<file path="config.mk">
export PLATFORM = asap7
export DESIGN_NAME = hash_msg_packer_flat
export DESIGN_NICKNAME = d
export VERILOG_FILES = /design/src/rtl/hash_msg_packer_if.sv /design/src/rtl/hash_msg_packer.sv /design/src/flat_wrapper.sv
export SDC_FILE = /design/constraint.sdc
export NUM_CORES = 1
export LEC_CHECK = 0
export ABC_AREA = 1
export ABC_CLOCK_PERIOD_IN_PS = 200
export BUFFER_PORTS_ARGS = -buffer_cell BUFx2_ASAP7_75t_R
export CORE_MARGIN = 1.2
export CORE_UTILIZATION = 57
export CORNER = BC
export CTS_BUF_LIST = BUFx8_ASAP7_75t_R
export CTS_CLUSTER_DIAMETER = 30
export CTS_CLUSTER_SIZE = 20
export DETAILED_ROUTE_END_ITERATION = 7
export PLACE_DENSITY = 0.93
export SLEW_MARGIN = 25
export SYNTH_ARGS = -nofsm -noshare
export SYNTH_HDL_FRONTEND = slang
export SYNTH_SLANG_ARGS = --single-unit
export TNS_END_PERCENT = 50
</file>
<file path="constraint.sdc">
# times in ps, capacitances in fF
create_clock -name clk -period 200 [get_ports clk]
set_input_delay 30 -clock clk [delete_from_list [all_inputs] [get_ports clk]]
set_output_delay 30 -clock clk [all_outputs]
set_load 0.5 [all_outputs]
</file>
<file path="src/rtl/hash_msg_packer_if.sv">
// Byte-stream in / packed-word out bundle between a byte source, the packer and the hasher.
// Latency: n/a (wiring only).
// Backpressure: in_ready gates the byte side; out_ready gates the word side.
// Ports (slave = packer view):
//   in_byte/in_valid/in_last/flush  -> packer     in_ready  <- packer
//   data/data_len/out_last/out_valid <- packer    out_ready -> packer
interface hash_msg_packer_if #(
    parameter int MAX_BYTES = 8,
    parameter int LEN_W     = 4
);
    logic [7:0]             in_byte;
    logic                   in_valid;
    logic                   in_last;
    logic                   flush;
    logic                   in_ready;
    logic [8*MAX_BYTES-1:0] data;
    logic [LEN_W-1:0]       data_len;
    logic                   out_last;
    logic                   out_valid;
    logic                   out_ready;

    // Environment side: drives bytes in and consumes words.
    modport master (
        output in_byte, in_valid, in_last, flush, out_ready,
        input  in_ready, data, data_len, out_last, out_valid
    );

    // Packer side.
    modport slave (
        input  in_byte, in_valid, in_last, flush, out_ready,
        output in_ready, data, data_len, out_last, out_valid
    );
endinterface

</file>
<file path="src/rtl/hash_msg_packer.sv">
// Packs a byte stream into one 64-bit word + byte count for the hasher.
// Latency: word valid the cycle after the closing byte / flush is sampled.
// Backpressure: in_ready=0 while a word is held; word held stable until out_ready.
// Ports:
//   clk    - rising-edge clock
//   reset  - asynchronous, active-high; drops any partial message
//   bus    - hash_msg_packer_if.slave (byte input, packed word output)
module hash_msg_packer #(
    parameter int MAX_BYTES = 8,
    parameter int LEN_W     = 4
) (
    input  logic               clk,
    input  logic               reset,
    hash_msg_packer_if.slave   bus
);
    localparam int IDX_W = $clog2(MAX_BYTES);
    localparam int DW    = 8 * MAX_BYTES;

    typedef enum logic [1:0] {
        EMPTY = 2'd0,
        FILL  = 2'd1,
        FULL  = 2'd2
    } state_t;

    state_t           state_q,     state_d;
    logic [DW-1:0]    data_q,      data_d;
    logic [LEN_W-1:0] count_q,     count_d;
    logic             out_last_q,  out_last_d;
    logic             out_valid_q, out_valid_d;

    logic             in_ready_w;
    logic             accept;
    logic [IDX_W+2:0] byte_ofs;

    assign in_ready_w = (state_q != FULL);
    assign accept     = bus.in_valid & in_ready_w;
    // Bit offset of the next free byte lane. count_q < MAX_BYTES whenever
    // a byte can be accepted, so the low IDX_W bits are sufficient.
    assign byte_ofs   = {count_q[IDX_W-1:0], 3'b000};

    always_comb begin
        state_d     = state_q;
        data_d      = data_q;
        count_d     = count_q;
        out_last_d  = out_last_q;
        out_valid_d = out_valid_q;

        case (state_q)
            EMPTY, FILL: begin
                if (accept) begin
                    data_d[byte_ofs +: 8] = bus.in_byte;
                    count_d               = count_q + LEN_W'(1);
                end
                // The byte (if any) is stored before the word closes, so a
                // byte+flush or a last byte that fills the word both land in it.
                if ((accept && (bus.in_last || count_d == LEN_W'(MAX_BYTES))) || bus.flush) begin
                    state_d     = FULL;
                    out_valid_d = 1'b1;
                    // A word that closes only because it filled up is a chunk
                    // of a continuing message.
                    out_last_d  = bus.flush | (accept & bus.in_last);
                end else begin
                    state_d = (count_d == '0) ? EMPTY : FILL;
                end
            end
            FULL: begin
                if (bus.out_ready) begin
                    state_d     = EMPTY;
                    data_d      = '0;
                    count_d     = '0;
                    out_last_d  = 1'b0;
                    out_valid_d = 1'b0;
                end
            end
            default: begin
                state_d     = EMPTY;
                data_d      = '0;
                count_d     = '0;
                out_last_d  = 1'b0;
                out_valid_d = 1'b0;
            end
        endcase
    end

    always_ff @(posedge clk or posedge reset) begin
        if (reset) begin
            state_q     <= EMPTY;
            data_q      <= '0;
            count_q     <= '0;
            out_last_q  <= 1'b0;
            out_valid_q <= 1'b0;
        end else begin
            state_q     <= state_d;
            data_q      <= data_d;
            count_q     <= count_d;
            out_last_q  <= out_last_d;
            out_valid_q <= out_valid_d;
        end
    end

    assign bus.in_ready  = in_ready_w;
    assign bus.data      = data_q;
    assign bus.data_len  = count_q;
    assign bus.out_last  = out_last_q;
    assign bus.out_valid = out_valid_q;
endmodule

</file>
<file path="src/flat_wrapper.sv">
// flat-port wrapper written by rule: the top's interface ports become plain ports
module hash_msg_packer_flat 
#(
    parameter int MAX_BYTES = 8,
    parameter int LEN_W     = 4
)
  (clk, reset, bus_in_byte, bus_in_valid, bus_in_last, bus_flush, bus_out_ready, bus_in_ready, bus_data, bus_data_len, bus_out_last, bus_out_valid);
  hash_msg_packer_if #(.MAX_BYTES(MAX_BYTES), .LEN_W(LEN_W)) bus_i ();
  input  logic clk;
  input  logic reset;
  input wire logic [$bits(bus_i.in_byte)-1:0] bus_in_byte;
  input wire logic [$bits(bus_i.in_valid)-1:0] bus_in_valid;
  input wire logic [$bits(bus_i.in_last)-1:0] bus_in_last;
  input wire logic [$bits(bus_i.flush)-1:0] bus_flush;
  input wire logic [$bits(bus_i.out_ready)-1:0] bus_out_ready;
  output wire logic [$bits(bus_i.in_ready)-1:0] bus_in_ready;
  output wire logic [$bits(bus_i.data)-1:0] bus_data;
  output wire logic [$bits(bus_i.data_len)-1:0] bus_data_len;
  output wire logic [$bits(bus_i.out_last)-1:0] bus_out_last;
  output wire logic [$bits(bus_i.out_valid)-1:0] bus_out_valid;
  assign bus_i.in_byte = bus_in_byte;
  assign bus_i.in_valid = bus_in_valid;
  assign bus_i.in_last = bus_in_last;
  assign bus_i.flush = bus_flush;
  assign bus_i.out_ready = bus_out_ready;
  assign bus_in_ready = bus_i.in_ready;
  assign bus_data = bus_i.data;
  assign bus_data_len = bus_i.data_len;
  assign bus_out_last = bus_i.out_last;
  assign bus_out_valid = bus_i.out_valid;
  hash_msg_packer #(.MAX_BYTES(MAX_BYTES), .LEN_W(LEN_W)) u_core (.clk(clk), .reset(reset), .bus(bus_i));
endmodule
</file>
<file path="asap7_excerpts/config.mk">
# Some lines of asap7/config.mk
# The design's config.mk overrides what is set with ?=.
export DONT_USE_CELLS          = *x1p*_ASAP7* *xp*_ASAP7*
export DONT_USE_CELLS          += SDF* ICG*
export IO_PLACER_H             ?= M4
export IO_PLACER_V             ?= M5
export PLACE_DENSITY ?= 0.60
export MIN_ROUTING_LAYER       ?= M2
export MIN_CLK_ROUTING_LAYER   ?= M4
export MAX_ROUTING_LAYER       ?= M7
</file>
<file path="asap7_excerpts/tech.lef">
# Some lines of asap7/lef/asap7_tech_1x_201209.lef
LAYER M2
  TYPE ROUTING ;
  DIRECTION HORIZONTAL ;
  WIDTH 0.018 ;
  PITCH 0.045 0.036 ;
END M2
LAYER M3
  TYPE ROUTING ;
  DIRECTION VERTICAL ;
  PITCH 0.036 ;
  WIDTH 0.018 ;
END M3
LAYER M4
  TYPE ROUTING ;
  DIRECTION HORIZONTAL ;
  PITCH 0.048 ;
  WIDTH 0.024 ;
END M4
LAYER M5
  TYPE ROUTING ;
  DIRECTION VERTICAL ;
  PITCH 0.048 ;
  WIDTH 0.024 ;
END M5
LAYER M6
  TYPE ROUTING ;
  DIRECTION HORIZONTAL ;
  PITCH 0.064 ;
  WIDTH 0.032 ;
END M6
LAYER M7
  TYPE ROUTING ;
  DIRECTION VERTICAL ;
  PITCH 0.064 ;
  WIDTH 0.032 ;
  TYPE ROUTING ;
  DIRECTION VERTICAL ;
END M7
# Some lines of asap7/lef/asap7sc7p5t_28_R_1x_220121a.lef
SITE asap7sc7p5t
  CLASS CORE ;
  SIZE 0.054 BY 0.270 ;
END asap7sc7p5t
</file>
<file path="asap7_excerpts/setRC.tcl">
# Some lines of asap7/setRC.tcl
# kohm/um and fF/um, for estimates until the routed wires are extracted.
set_layer_rc -layer M2 -resistance 4.62311E-02 -capacitance 1.84542E-01
set_layer_rc -layer M3 -resistance 3.63251E-02 -capacitance 1.53955E-01
set_layer_rc -layer M4 -resistance 2.03083E-02 -capacitance 1.89434E-01
set_layer_rc -layer M5 -resistance 1.93005E-02 -capacitance 1.71593E-01
set_layer_rc -layer M6 -resistance 1.18619E-02 -capacitance 1.76146E-01
set_layer_rc -layer M7 -resistance 1.25311E-02 -capacitance 1.47030E-01
set_wire_rc -signal -resistance 3.23151E-02 -capacitance 1.73323E-01
set_wire_rc -clock -resistance 5.13971E-02 -capacitance 1.44549E-01
</file>
<file path="asap7_excerpts/cells.lib">
/* Parts of the Liberty data used for synthesis and timing (excerpt, values as in the source). It
   holds, for a selection of cell families, the type with the most instances after synthesis (run
   1). It also covers part of the worst setup path after layout (run 1). Some of that path's arcs
   have their delay table, with only the index points near the path's slews and loads. Of an arc's
   conditions, only those that set its delay on the path are kept. Further tables are examples, with
   their first few index points only. All files have the units and conditions of the first. Other
   cells, attributes and tables are omitted. */
/* asap7/lib/NLDM/asap7sc7p5t_INVBUF_RVT_FF_nldm_220122.lib.gz */
library (asap7sc7p5t_INVBUF_RVT_FF_nldm_211120) {
  delay_model : table_lookup;
  capacitive_load_unit (1,ff);
  leakage_power_unit : "1pW";
  time_unit : "1ps";
  voltage_unit : "1V";
  input_threshold_pct_fall : 50;
  input_threshold_pct_rise : 50;
  nom_temperature : 0;
  nom_voltage : 0.77;
  output_threshold_pct_fall : 50;
  output_threshold_pct_rise : 50;
  slew_lower_threshold_pct_fall : 10;
  slew_lower_threshold_pct_rise : 10;
  slew_upper_threshold_pct_fall : 90;
  slew_upper_threshold_pct_rise : 90;
  operating_conditions (PVT_0P77V_0C) {
    process : 1;
    temperature : 0;
    voltage : 0.77;
  }
  lu_table_template (delay_template_7x7_x1) {
    variable_1 : input_net_transition;
    variable_2 : total_output_net_capacitance;
  }
  cell (BUFx3_ASAP7_75t_R) {
    area : 0.08748;
    pin (Y) {
      direction : output;
      function : "A";
      timing () {
        related_pin : "A";
        timing_sense : positive_unate;
        timing_type : combinational;
        cell_fall (delay_template_7x7_x1) {
          index_1 ("20, 40");
          index_2 ("11.52, 23.04");
          values ( \
            "26.0084, 35.091", \
            "30.9357, 40.0614" \
          );
        }
      }
    }
    pin (A) {
      direction : input;
      capacitance : 0.693513;
    }
  }
  cell (INVx1_ASAP7_75t_R) {
    area : 0.04374;
    leakage_power () {
      value : 32.6162;
    }
    pin (Y) {
      direction : output;
      function : "!A";
    }
    pin (A) {
      direction : input;
      capacitance : 0.683716;
    }
  }
  cell (INVx5_ASAP7_75t_R) {
    area : 0.10206;
    pin (Y) {
      direction : output;
      function : "!A";
      timing () {
        related_pin : "A";
        timing_sense : negative_unate;
        timing_type : combinational;
        cell_fall (delay_template_7x7_x1) {
          index_1 ("10, 20, 40, 80");
          index_2 ("2.88, 5.76, 11.52");
          values ( \
            "5.29277, 7.09776, 9.98421", \
            "6.59726, 9.01964, 12.7441", \
            "8.20061, 11.4463, 16.4159", \
            "10.0308, 14.3484, 21.0467" \
          );
        }
      }
    }
    pin (A) {
      direction : input;
      capacitance : 3.22842;
    }
  }
}
/* asap7/lib/NLDM/asap7sc7p5t_OA_RVT_FF_nldm_211120.lib.gz */
library (asap7sc7p5t_OA_RVT_FF_nldm_211120) {
  lu_table_template (delay_template_7x7_x1) {
    variable_1 : input_net_transition;
    variable_2 : total_output_net_capacitance;
  }
  cell (OAI21x1_ASAP7_75t_R) {
    area : 0.11664;
    leakage_power () {
      value : 91.5746;
    }
    pin (Y) {
      direction : output;
      function : "(!A1 * !A2) + (!B)";
      timing () {
        related_pin : "A2";
        timing_sense : negative_unate;
        timing_type : combinational;
        cell_rise (delay_template_7x7_x1) {
          index_1 ("40, 80");
          index_2 ("1.44, 2.88");
          values ( \
            "15.9262, 20.5735", \
            "20.5181, 26.2519" \
          );
        }
      }
      timing () {
        related_pin : "B";
        timing_sense : negative_unate;
        timing_type : combinational;
        when : "(!A1 * A2)";
        cell_fall (delay_template_7x7_x1) {
          index_1 ("5, 10, 20, 40");
          index_2 ("0.72, 1.44, 2.88, 5.76");
          values ( \
            "6.41503, 7.94793, 10.8912, 16.7177", \
            "7.78411, 9.36725, 12.2977, 18.1639", \
            "9.66994, 11.7389, 15.2334, 21.1872", \
            "12.1052, 14.8063, 19.3571, 26.8192" \
          );
        }
      }
    }
    pin (A1) {
      direction : input;
      capacitance : 1.23921;
    }
    pin (A2) {
      direction : input;
      capacitance : 1.07892;
    }
    pin (B) {
      direction : input;
      capacitance : 1.37889;
    }
  }
}
/* asap7/lib/NLDM/asap7sc7p5t_SIMPLE_RVT_FF_nldm_211120.lib.gz */
library (asap7sc7p5t_SIMPLE_RVT_FF_nldm_250407) {
  lu_table_template (delay_template_7x7) {
    variable_1 : input_net_transition;
    variable_2 : total_output_net_capacitance;
  }
  cell (NAND2x1_ASAP7_75t_R) {
    area : 0.08748;
    cell_leakage_power : 73.0228;
    leakage_power () {
      value : 73.0228;
    }
    pin (Y) {
      direction : output;
      function : "(!A) + (!B)";
    }
    pin (A) {
      direction : input;
      capacitance : 1.07898;
    }
    pin (B) {
      direction : input;
      capacitance : 1.08055;
    }
  }
  cell (NAND2x2_ASAP7_75t_R) {
    area : 0.1458;
    pin (Y) {
      direction : output;
      function : "(!A) + (!B)";
      timing () {
        related_pin : "B";
        timing_sense : negative_unate;
        timing_type : combinational;
        cell_rise (delay_template_7x7) {
          index_1 ("5, 10, 20");
          index_2 ("1.44, 2.88");
          values ( \
            "6.34255, 8.44249", \
            "7.92297, 10.0419", \
            "10.1703, 12.9648" \
          );
        }
      }
    }
    pin (A) {
      direction : input;
      capacitance : 2.09909;
    }
    pin (B) {
      direction : input;
      capacitance : 2.22176;
    }
  }
  cell (NOR2x1_ASAP7_75t_R) {
    area : 0.08748;
    pin (Y) {
      direction : output;
      function : "(!A * !B)";
      timing () {
        related_pin : "B";
        timing_sense : negative_unate;
        timing_type : combinational;
        cell_fall (delay_template_7x7) {
          index_1 ("10, 20, 40");
          index_2 ("0.72, 1.44, 2.88, 5.76");
          values ( \
            "7.09374, 9.07232, 12.5792, 19.3799", \
            "8.81029, 11.4265, 15.6103, 22.5113", \
            "11.1162, 14.5169, 20.0074, 28.5541" \
          );
        }
      }
    }
    pin (A) {
      direction : input;
      capacitance : 1.08944;
    }
    pin (B) {
      direction : input;
      capacitance : 1.10419;
    }
  }
}
/* asap7/lib/NLDM/asap7sc7p5t_SEQ_RVT_FF_nldm_220123.lib */
library (asap7sc7p5t_SEQ_RVT_FF_nldm_220123) {
  lu_table_template (delay_template_7x7) {
    variable_1 : input_net_transition;
    variable_2 : total_output_net_capacitance;
  }
  power_lut_template (passive_power_template_7x1) {
    variable_1 : input_transition_time;
  }
  cell (DFFASRHQNx1_ASAP7_75t_R) {
    area : 0.37908;
    leakage_power () {
      value : 190.671;
    }
    pin (QN) {
      direction : output;
      function : "IQN";
      timing () {
        related_pin : "CLK";
        timing_sense : non_unate;
        timing_type : rising_edge;
        cell_rise (delay_template_7x7) {
          index_1 ("10, 20, 40");
          index_2 ("1.44, 2.88, 5.76, 11.52");
          values ( \
            "42.001, 47.8334, 57.5094, 74.0094", \
            "44.7092, 50.5411, 60.2201, 76.7139", \
            "48.6359, 54.4694, 64.1477, 80.6348" \
          );
        }
      }
    }
    pin (CLK) {
      direction : input;
      capacitance : 0.503152;
      internal_power () {
        when : "(!D * !RESETN * !SETN * !QN)";
        rise_power (passive_power_template_7x1) {
          index_1 ("5, 10");
          values ( \
            "0.3345, 0.32966" \
          );
        }
      }
    }
    pin (D) {
      direction : input;
      capacitance : 0.623429;
    }
    pin (RESETN) {
      direction : input;
      capacitance : 0.802909;
    }
    pin (SETN) {
      direction : input;
      capacitance : 1.16446;
    }
    ff (IQN,IQNN) {
      clear : "!SETN";
      clocked_on : "CLK";
      next_state : "!D";
      preset : "!RESETN";
    }
  }
}
</file>
# Use of the excerpt's cells after synthesis (run 1)
[synth_cells_by_type]
columns = ["cell", "n", "area_um2"]
rows = [
  ["OAI21x1", 118, 13.764],
  ["INVx1", 81, 3.543],
  ["DFFASRHQNx1", 72, 27.294],
  ["NAND2x1", 12, 1.050],
  ["NOR2x1", 12, 1.050],
  ["NAND2x2", 1, 0.146],
  ["INVx5", 1, 0.102],
  ["BUFx3", 1, 0.087],
  ["other types (13)", 41, 4.447],
  ["all cells", 339, 51.482],
]

# Slew, load and delay along the final worst setup path (run 1)
# Loads are pin plus wire capacitance. Wire resistance can move a delay away from a plain table lookup.
[layout_path_start]
kind = "register to register"
launch_clk_at_ps = 39.9
[layout_arcs]
columns = ["cell", "pins", "edge_in_out", "input_wire_delay_ps", "in_slew_ps", "output_load_fF", "cell_delay_ps"]
rows = [
  ["DFFASRHQNx1", "CLK->QN", "rise->rise", 0.0, 11.5, 4.34, 52.9],
  ["INVx5", "A->Y", "rise->fall", 0.5, 37.3, 3.03, 8.1],
  ["NAND2x2", "B->Y", "fall->rise", 0.2, 10.5, 1.97, 8.8],
  ["NOR2x1", "B->Y", "rise->fall", 0.2, 16.0, 2.72, 13.8],
  ["INVx2", "A->Y", "fall->rise", 0.2, 18.0, 4.07, 12.4],
  ["OAI21x1", "B->Y", "rise->fall", 0.3, 16.6, 5.64, 19.7],
  ["BUFx3", "A->Y", "fall->fall", 0.4, 31.2, 22.02, 35.3],
  ["OAI21x1", "A2->Y", "fall->rise", 2.3, 43.9, 1.73, 17.3],
  ["OAI21x1", "B->Y", "rise->fall", 0.2, 26.9, 0.95, 11.2],
]
[layout_path_end]
arrival_ps = 223.9
required_time_ps = 232.6
setup_slack_ps = 8.6

==> flow_metrics.tcl, run 1 <==
set metrics [dict create \
    power-per-cell-area_mw_per_mm2 30900 \
    dp.cells 564 \
    r2r_start "u_core.state_q[1]$_DFFE_PP0P_" \
    internal-power_mw 1.10 \
    ys.flop_type "DFFASRHQNx1" \
    yosysTopAreaCell "DFFASRHQNx1" \
    holdWs_ps 8.90 \
    rsz0062_at_grt "no" \
    drive_gt1_share_pct 23.8 \
    run_status "completed" \
    p_clk_share_pct 22.3 \
    tightest_slew_ps 107 \
    die_w_um 11.9 \
    via_count 3725 \
    synthXorXnorAreaFrac_pct 0.623 \
    clk_pin_slew_ps 12 \
    worst_slack_ps 8.64 \
    drc_errors 0 \
    synth_compound_area_share_pct 30.7 \
    ys_warn_count 1 \
    crit_path_start_kind "flop" \
    slew_headroom_pct 66.5 \
    hold_path_class "input port to async pin" \
    r2r_end "u_core.bus.data[21]$_DFFE_PP0P_" \
    max_cap_viol_count 0 \
    r2r_slack_ps 9 \
    seq_power_share_pct 30.2 \
    final_max_slew_viol_count 0 \
    report.final.setup_viol 0 \
    period_share_pct 95.7 \
    firstDrtPassIters 4 \
    fp-row-count 34 \
    peakVddDrop_uv 9820 \
    ant_nets 0 \
    critPathCaptureType "flop" \
    drt_iter0_markers 114 \
    p_sw_uw 921 \
    cts_hold_buf 0 \
    power_frac_comb_pct 47.5 \
    grt_first_pass_wirelength_mm 1.77 \
    ys_types 21 \
    fin_skew_ps 2.09 \
    grt_max_degree 30 \
    nets 522 \
    root_buffer "BUFx8" \
    numClockSinks 72 \
    die_h_um 11.9 \
    cp_cell_sequence "INVx5, NAND2x2, NOR2x1, INVx2, OAI21x1, BUFx3, OAI21x1, OAI21x1" \
    cp.arrival_ps 224 \
    place_area_sq_um 62.9 \
    synthAdderAreaFrac_pct 0 \
    crit_end "u_core.bus.data[21]$_DFFE_PP0P_" \
    gp_congestion 0.538 \
    setup_tns_ps 0 \
    clock.fmax_mhz 5230 \
    h-tree-depth 3 \
    start_util_pct 59.3 \
    worst-setup-path-type "flop to flop" \
    yosys.area_share.simple_pct 6.37 \
    place_hpwl_um 837 \
    io_buffers 84 \
    critPathLaunch "u_core.state_q[1]$_DFFE_PP0P_" \
    layout.cells.non_filler 581 \
    synthCells 339 \
    crit_path_top_delay_cell "DFFASRHQNx1" \
    fin_crit_ps 191 \
    syn_area_per_cell_sq_um 0.152 \
    clock_latency_ps 40 \
    num_antenna_cells 0 \
    async_flop_share_pct 100 \
    path_max_fanout 18 \
    die_area_sq_um 142 \
    ys_seq_area_share_pct 53.0 \
    required_ps 233 \
    final_util_pct 75.2 \
    fillerInstances 389 \
    wl_per_cell_um 1.93 \
    grt_usage_pct 10.1 \
    p_sw_share_pct 45.6 \
    viasPerCell 6.41 \
    p_leak_nw 29.3 \
    syn_area_sq_um 51.5 \
    p_total_mw 2.02 \
    numCtsBuffers 9 \
    tritoncts "built" \
    core_sq_um 86.8 \
    grt_pass1_vias 3498 \
    synth-seq-cells 72 \
    dp_worst_setup_slack_ps 10.0 \
    design_area_sq_um 65.2 \
    io_pins 85 \
    hold_viol_final 0 \
    synth.top_cell.area_share_pct 53.0 \
    grt_remaining_overflow 0 \
    synth_comb_area_leader "compound AO/OA/AOI/OAI gates" \
    area_growth_pct 26.7 \
    rr_worst_depth 8 \
    max_stage_delay_ps 53 \
    path_common_cell "OAI21x1" \
    ys_top_cells_by_area "DFFASRHQNx1 (53%), OAI21x1 (27%), INVx1 (6.9%)" \
    clockBufferDepth 2 \
    routed_wl_mm 1.12 \
]
flip-flops by register name, indices dropped and copies added, names as in the netlist:
name and cells:
u_core.bus.out_last 1, u_core.bus.data_len 4, u_core.bus.data 64, u_core.bus.out_valid 1, u_core.state_q 2
final cells by class:
| cell class | count | area, sq um | area share, % |
|---|---|---|---|
| Sequential cell | 72 | 27.3 | 41.9 |
| Tap cell | 68 | 1.98 | 3.04 |
| Multi-Input combinational cell | 172 | 19.4 | 29.8 |
| Inverter | 83 | 3.72 | 5.70 |
| Clock inverter | 5 | 0.277 | 0.425 |
| Timing Repair Buffer | 98 | 7.46 | 11.4 |
| Clock buffer | 11 | 1.92 | 2.95 |
| Tie cell | 72 | 3.15 | 4.83 |
synth_stat cells, types with 3 or more instances:
master / instances
OAI21x1: 118
INVx1: 81
DFFASRHQNx1: 72
NAND2x1: 12
NOR2x1: 12
OAI22x1: 9
AND3x1: 7
BUFx2: 7
AND2x2: 3
AO21x1: 3
BUFx6f: 3
worst max-delay path: cells and delay by family (launching register included):
kind,cells,cell delay [ps]
flip-flops,1,53
buffers and inverters,3,56
AO/OA/AOI/OAI,3,48
AND/OR/NAND/NOR,2,23
power groups by stage:
stage	registers, mW	logic (mW)	clock network [mW]
floorplan	0.597	0.754	0
global placement	0.615	0.938	0
detailed placement	0.619	0.951	0
CTS	0.611	0.955	0.450
global route	0.614	1.00	0.468
finish	0.609	0.959	0.450
per-layer routing:
layer / wire length (um) / global-route usage [%] / vias up
M2: 349 / 22.2 / 1985
M4: 182 / 3.71 / 49
M3: 548 / 20.2 / 344
M7: 1 / 0 / -
M1: - / - / 1343
M6: 0 / 0 / 2
M5: 40 / 3.33 / 2
worst min path at each step:
stage / slack (ps) / end / start / depth (start not counted)
5_1_grt: 11 / u_core.bus.data[55]$_DFFE_PP0P_ / reset / 2
3_5_place_dp: 38 / u_core.bus.data[62]$_DFFE_PP0P_ / u_core.bus.data[62]$_DFFE_PP0P_ / 1
4_1_cts: 11 / u_core.bus.data[44]$_DFFE_PP0P_ / reset / 2
3_3_place_gp: 37 / u_core.bus.data[57]$_DFFE_PP0P_ / u_core.bus.data[57]$_DFFE_PP0P_ / 1
6_report: 9 / u_core.bus.data[55]$_DFFE_PP0P_ / reset / 2
2_1_floorplan: 36 / u_core.bus.data[56]$_DFFE_PP0P_ / u_core.bus.data[56]$_DFFE_PP0P_ / 1
cell usage in the layout (no fill, tap or decap), drive strengths merged:
cell type,n
TIEHI,72
BUF,109
NOR2,12
OAI21,118
INV,88
AO22,1
NOR3,1
OAI22,9
DFFASRHQN,72
AND3,7
AO21,3
AOI21,2
AND2,3
NAND2,13
XOR2,2
OA21,1
cells by family after synthesis:
family | after synthesis
other | 1
flip-flops | 72
AO/OA/AOI/OAI | 134
XOR/XNOR | 2
buffers and inverters | 94
AND/OR/NAND/NOR | 36
repair_timing:
item,in CTS,in global routing
gates resized for setup,0,0
setup buffers,0,1
hold endpoints to repair,0,0
setup endpoints to repair,0,5
Power figures use the tool's default switching activity.
==> run 2: changes to the inputs <==
--- a/config.mk
+++ b/config.mk
@@ -5,19 +5,17 @@
 export SDC_FILE = /design/constraint.sdc
 export NUM_CORES = 1
 export LEC_CHECK = 0
-export ABC_AREA = 1
 export ABC_CLOCK_PERIOD_IN_PS = 200
 export BUFFER_PORTS_ARGS = -buffer_cell BUFx2_ASAP7_75t_R
 export CORE_MARGIN = 1.2
-export CORE_UTILIZATION = 57
+export CORE_UTILIZATION = 56
 export CORNER = BC
 export CTS_BUF_LIST = BUFx8_ASAP7_75t_R
 export CTS_CLUSTER_DIAMETER = 30
 export CTS_CLUSTER_SIZE = 20
 export DETAILED_ROUTE_END_ITERATION = 7
-export PLACE_DENSITY = 0.93
+export PLACE_DENSITY = 0.92
 export SLEW_MARGIN = 25
 export SYNTH_ARGS = -nofsm -noshare
 export SYNTH_HDL_FRONTEND = slang
 export SYNTH_SLANG_ARGS = --single-unit
-export TNS_END_PERCENT = 50
==> flow_metrics.tcl, run 2 <==
set metrics [dict create \
    run_status "completed" \
    tightest_slew_ps 110 \
    area_growth_pct 28.8 \
    clock_latency_ps 40 \
    place_hpwl_um 798 \
    grt_usage_pct 9.64 \
    ant_nets 0 \
    tritoncts "built" \
    final_util_pct 74.3 \
    holdWs_ps 2.76 \
    core_sq_um 80.8 \
    final_common_cell "BUFx2" \
    grt_remaining_overflow 0 \
    design_area_sq_um 60.1 \
    synth_comb_area_leader "compound AO/OA/AOI/OAI gates" \
    synth_compound_area_share_pct 23.5 \
    grt_max_degree 33 \
    slew_headroom_pct 65.7 \
    grt_pass1_vias 3309 \
    yosys.area_share.simple_pct 6.85 \
    ys_top_cells_by_area "DFFASRHQNx1 (59%), AO32x1 (13%), INVx1 (6.8%)" \
    p_leak_nw 25.6 \
    clk_pin_slew_ps 12 \
    firstDrtPassIters 4 \
    routed_wl_mm 1.06 \
    netlist_top_cells_count "INVx1 (73), DFFASRHQNx1 (72), AO32x1 (51)" \
    syn_area_sq_um 46.6 \
    period_share_pct 95.6 \
    fin_skew_ps 2.43 \
    ys.flop_type "DFFASRHQNx1" \
    synth-seq-cells 72 \
    fillerInstances 360 \
    drt-m2-wl_um 308 \
    start_util_pct 57.7 \
    die_h_um 11.5 \
    drt_iter0_markers 164 \
    fin_crit_ps 191 \
    ys_seq_area_share_pct 58.5 \
    viasPerCell 6.84 \
    rsz0062_at_grt "no" \
    final_max_slew_viol_count 0 \
    cts-resized-gates 0 \
    peakVddDrop_uv 7720 \
    cts_hold_buf 0 \
    critPathLaunch "u_core.bus.data_len[0]$_DFFE_PP0P_" \
    numClockSinks 72 \
    synthAdderAreaFrac_pct 0 \
    ys_types 26 \
    root_buffer "BUFx8" \
    die_area_sq_um 133 \
    synthCells 289 \
    yosysTopAreaCell "DFFASRHQNx1" \
    via_count 3600 \
    drive_gt1_share_pct 28.3 \
    crit_path_start_kind "flop" \
    fp-row-count 33 \
    r2r_start "u_core.bus.data_len[0]$_DFFE_PP0P_" \
    report.final.setup_viol 0 \
    drc_errors 0 \
    numCtsBuffers 9 \
    final_cell_mix "BUFx2 (84), INVx1 (74), DFFASRHQNx1 (72), TIEHIx1 (72), AO32x1 (51)" \
    setup_tns_ps 0 \
    synthXorXnorAreaFrac_pct 0.688 \
    nets 469 \
    required_ps 235 \
    clockBufferDepth 2 \
    h-tree-depth 3 \
    top_layer "M5" \
    synth.top_cell.area_share_pct 58.5 \
    max_cap_viol_count 0 \
    worst-setup-path-type "flop to flop" \
    place_area_sq_um 57.6 \
    hold_viol_final 0 \
    io_pins 85 \
    largest_reg_flops 64 \
    path_max_fanout 10 \
    critPathCaptureType "flop" \
    clock.fmax_mhz 5230 \
    wl_per_cell_um 2.02 \
    worst_slack_ps 8.80 \
    num_antenna_cells 0 \
    power-per-cell-area_mw_per_mm2 29700 \
    yosysMostFrequentCell "INVx1" \
    gp_congestion 0.567 \
    dp_worst_setup_slack_ps 3.95 \
    die_w_um 11.5 \
    hold_path_class "input port to async pin" \
    syn_area_per_cell_sq_um 0.161 \
    io_buffers 84 \
    async_flop_share_pct 100 \
    grt_first_pass_wirelength_mm 1.65 \
    wl_m4_um 161 \
    ys_warn_count 1 \
    cp.arrival_ps 226 \
    dr_wl_m3_um 550 \
]
==> run 2: cell count changes in the layout (fill, tap and decap cells not counted), moves of 5 or more <==
| cell | change |
|---|---|
| AO32x1 | +51 |
| OAI22x1 | +7 |
| NOR2x1 | -8 |
| INVx1 | -8 |
| OR3x1 | +7 |
| AOI211x1 | +5 |
| OAI21x1 | -118 |
| AO221x1 | +5 |
==> run 2: cell type report <==
type | instances | area, sq um | share of cell area, %
tie cells | 72 | 3.15 | 5.24
clock inverters | 6 | 0.437 | 0.728
flip-flops and latches | 72 | 27.3 | 45.4
inverters | 75 | 3.35 | 5.58
multi-input cells | 125 | 14.4 | 24.1
repair buffers | 100 | 7.70 | 12.8
clock buffers | 10 | 1.75 | 2.91
well taps | 66 | 1.92 | 3.20
==> run 2: path summary, 6_finish.rpt <==
check	slack [ps]	endpoint	cells after the start
worst max-delay path	9	u_core.bus.data[17]$_DFFE_PP0P_	5
worst min-delay path	3	u_core.bus.data[22]$_DFFE_PP0P_	2
worst max register to register	9	u_core.bus.data[17]$_DFFE_PP0P_	5
worst min register to register	39	u_core.bus.data[59]$_DFFE_PP0P_	1
max in group asynchronous	136	u_core.bus.data[48]$_DFFE_PP0P_	3
min in group clk	9	u_core.state_q[0]$_DFFE_PP0P_	3
==> run 2: cell families after synthesis <==
| group | Yosys count |
|---|---|
| flops | 72 |
| xor+xnor | 2 |
| compound gates | 88 |
| other cells | 1 |
| buf+inv | 91 |
| simple gates | 35 |
==> run 2: worst max-delay path, cell delays in order, from the launching register on <==
cell         delay, ps
DFFASRHQNx1         51
BUFx3               26
INVx1               21
OR3x1               24
AO221x1             34
AO32x1              28
==> run 2: stage by stage <==
stage / power [mW] / std cells
after floorplan: 1.12 / 360
after global placement: 1.30 / 508
after detailed placement: 1.32 / 508
after CTS: 1.76 / 524
after global routing: 1.84 / 526
final: 1.78 / 526
==> run 2: per-layer routing <==
layer / vias to the layer above / track usage, %
M3: 375 / 20.3
M4: 62 / 3.45
M7: - / 0
M1: 1273 / -
M5: 0 / 2.61
M6: 0 / 0
M2: 1890 / 20.8
==> run 2: where the power goes <==
part,internal [mW],switching (mW)
Clock,0.240,0.207
Sequential,0.550,0.0608
Combinational,0.319,0.408
Total,1.11,0.676
==> run 2: timing repair <==
action	4_1_cts	5_1_grt
endpoints found under the hold margin	0	0
endpoints found under the setup margin	0	15
setup buffers	0	2
==> run 3: changes to the inputs <==
--- a/config.mk
+++ b/config.mk
@@ -8,13 +8,14 @@
 export ABC_CLOCK_PERIOD_IN_PS = 200
 export BUFFER_PORTS_ARGS = -buffer_cell BUFx2_ASAP7_75t_R
 export CORE_MARGIN = 1.2
-export CORE_UTILIZATION = 56
+export CORE_UTILIZATION = 55
 export CORNER = BC
 export CTS_BUF_LIST = BUFx8_ASAP7_75t_R
 export CTS_CLUSTER_DIAMETER = 30
 export CTS_CLUSTER_SIZE = 20
 export DETAILED_ROUTE_END_ITERATION = 7
-export PLACE_DENSITY = 0.92
+export PLACE_DENSITY = 0.91
+export RECOVER_POWER = 25
 export SLEW_MARGIN = 25
 export SYNTH_ARGS = -nofsm -noshare
 export SYNTH_HDL_FRONTEND = slang
==> flow_metrics.tcl, run 3 (synthesis gave the netlist of run 2 again) <==
set metrics [dict create \
    run_status "completed" \
    clk_pin_slew_ps 12 \
    path_max_fanout 10 \
    drc_errors 0 \
    p_clk_share_pct 24.1 \
    power_frac_comb_pct 41.2 \
    drt_iter0_markers 128 \
    core_sq_um 81.3 \
    numClockSinks 72 \
    crit_path_top_delay_cell "DFFASRHQNx1" \
    area_growth_pct 28.2 \
    r2r_slack_ps 13 \
    grt_max_degree 33 \
    internal-power_mw 1.09 \
    wl_per_cell_um 2.08 \
    period_share_pct 93.4 \
    clock.fmax_mhz 5350 \
    setup_tns_ps 0 \
    min_to "u_core.state_q[0]$_DFFE_PP0P_" \
    r2r_start "u_core.bus.data_len[0]$_DFFE_PP0P_" \
    final_max_slew_viol_count 0 \
    numCtsBuffers 9 \
    p_sw_share_pct 38.3 \
    p_sw_uw 675 \
    fp-row-count 33 \
    die_area_sq_um 135 \
    p_leak_nw 25.3 \
    slew_headroom_pct 55.0 \
    final_common_cell "BUFx2" \
    max_cap_viol_count 0 \
    grt_remaining_overflow 0 \
    io_buffers 84 \
    tightest_slew_ps 144 \
    critPathCaptureType "flop" \
    cts-resized-gates 0 \
    gp_congestion 0.554 \
    firstDrtPassIters 4 \
    critPathLaunch "u_core.bus.data_len[0]$_DFFE_PP0P_" \
    ant_nets 0 \
    io_pins 85 \
    die_w_um 11.6 \
    root_buffer "BUFx8" \
    power-per-cell-area_mw_per_mm2 29500 \
    whs_path_depth 3 \
    rr_worst_depth 5 \
    p_total_mw 1.76 \
    clockBufferDepth 2 \
    start_util_pct 57.3 \
    clock_latency_ps 40 \
    report.final.setup_viol 0 \
    grt_first_pass_wirelength_mm 1.74 \
    required_ps 235 \
    holdWs_ps 8.79 \
    fin_skew_ps 2.03 \
    place_area_sq_um 57.5 \
    crit_path_start_kind "flop" \
    final_cell_mix "BUFx2 (86), INVx1 (74), DFFASRHQNx1 (72), TIEHIx1 (72), AO32x1 (51)" \
    r2r_end "u_core.bus.data[16]$_DFFE_PP0P_" \
    grt_usage_pct 10.0 \
    fin_crit_ps 187 \
    die_h_um 11.6 \
    grt_pass1_vias 3470 \
    hold_path.startpoint "bus_flush" \
    rsz0062_at_grt "no" \
    routed_wl_mm 1.09 \
    cp_cell_sequence "BUFx6f, INVx1, OR3x1, AO221x1, AO32x1" \
    tritoncts "built" \
    place_hpwl_um 801 \
    largest_reg_flops 64 \
    h-tree-depth 3 \
    seq_power_share_pct 34.7 \
    hold_viol_final 0 \
    cp.arrival_ps 222 \
    peakVddDrop_uv 8070 \
    via_count 3693 \
    worst-setup-path-type "flop to flop" \
    num_antenna_cells 0 \
    drive_gt1_share_pct 27.9 \
    hold_path_class "input port to flop" \
    max_stage_delay_ps 53 \
    cts_hold_buf 0 \
    nets 468 \
    viasPerCell 7.05 \
    design_area_sq_um 59.8 \
]
-- run 3: cell types whose count changed in the layout (fill, tap and decap cells not counted), sizes merged --
cell  previous run  this run
BUF            110       108
-- run 3: cell type report --
cell class / instances / area (sq um)
fillers: 375 / 21.5
inverters: 75 / 3.34
tie cells: 72 / 3.15
flip-flops and latches: 72 / 27.3
repair buffers: 99 / 7.58
clock inverters: 6 / 0.452
well taps: 66 / 1.92
clock buffers: 9 / 1.57
multi-input cells: 125 / 14.4
-- run 3: per-layer routing --
metal	part of all wire (%)	up-vias	GRT usage (%)	wire (um)
M7	0	-	0	0
M1	-	1270	-	-
M6	0	0	0	0
M2	26	1922	21.6	289
M5	4.1	0	2.76	45
M3	53	438	21.4	584
M4	16	63	3.32	172
-- run 3: how the worst max path moves through the flow --
stage	depth (start not counted)	end
floorplan	6	u_core.bus.data[28]$_DFFE_PP0P_
global placement	4	u_core.bus.data[63]$_DFFE_PP0P_
detailed placement	4	u_core.bus.data[59]$_DFFE_PP0P_
CTS	4	u_core.bus.data[27]$_DFFE_PP0P_
global route	4	u_core.bus.data[33]$_DFFE_PP0P_
finish	5	u_core.bus.data[16]$_DFFE_PP0P_
-- run 3: power groups by stage --
stage,clock network (mW),registers [mW],logic (mW)
floorplan,0,0.605,0.519
global placement,0,0.619,0.687
detailed placement,0,0.621,0.702
CTS,0.423,0.613,0.715
global route,0.440,0.618,0.763
finish,0.424,0.612,0.726
-- run 3: stage by stage --
stage / std cells / util (%) / setup WS, ps
2_1_floorplan: 360 / - / 28.0
3_3_place_gp: 507 / 70.8 / 7.10
3_5_place_dp: 507 / 70.8 / 2.17
4_1_cts: 523 / 73.4 / 3.73
5_1_grt: 524 / 73.5 / 9.74
6_report: 524 / 73.5 / 13.2
-- run 3: worst max-delay path, delay by kind of cell, from the launching register on --
kind,cells,cell delay (ps)
and+or+nand+nor,1,24
AOI/OAI and AO/OA,2,64
buffers and inverters,2,39
DFF,1,53
-- run 3: what timing repair did --
item	CTS	global route
gates cloned	0	0
pin swaps	1	1
setup buffers	1	1
endpoints found under the setup margin	4	8
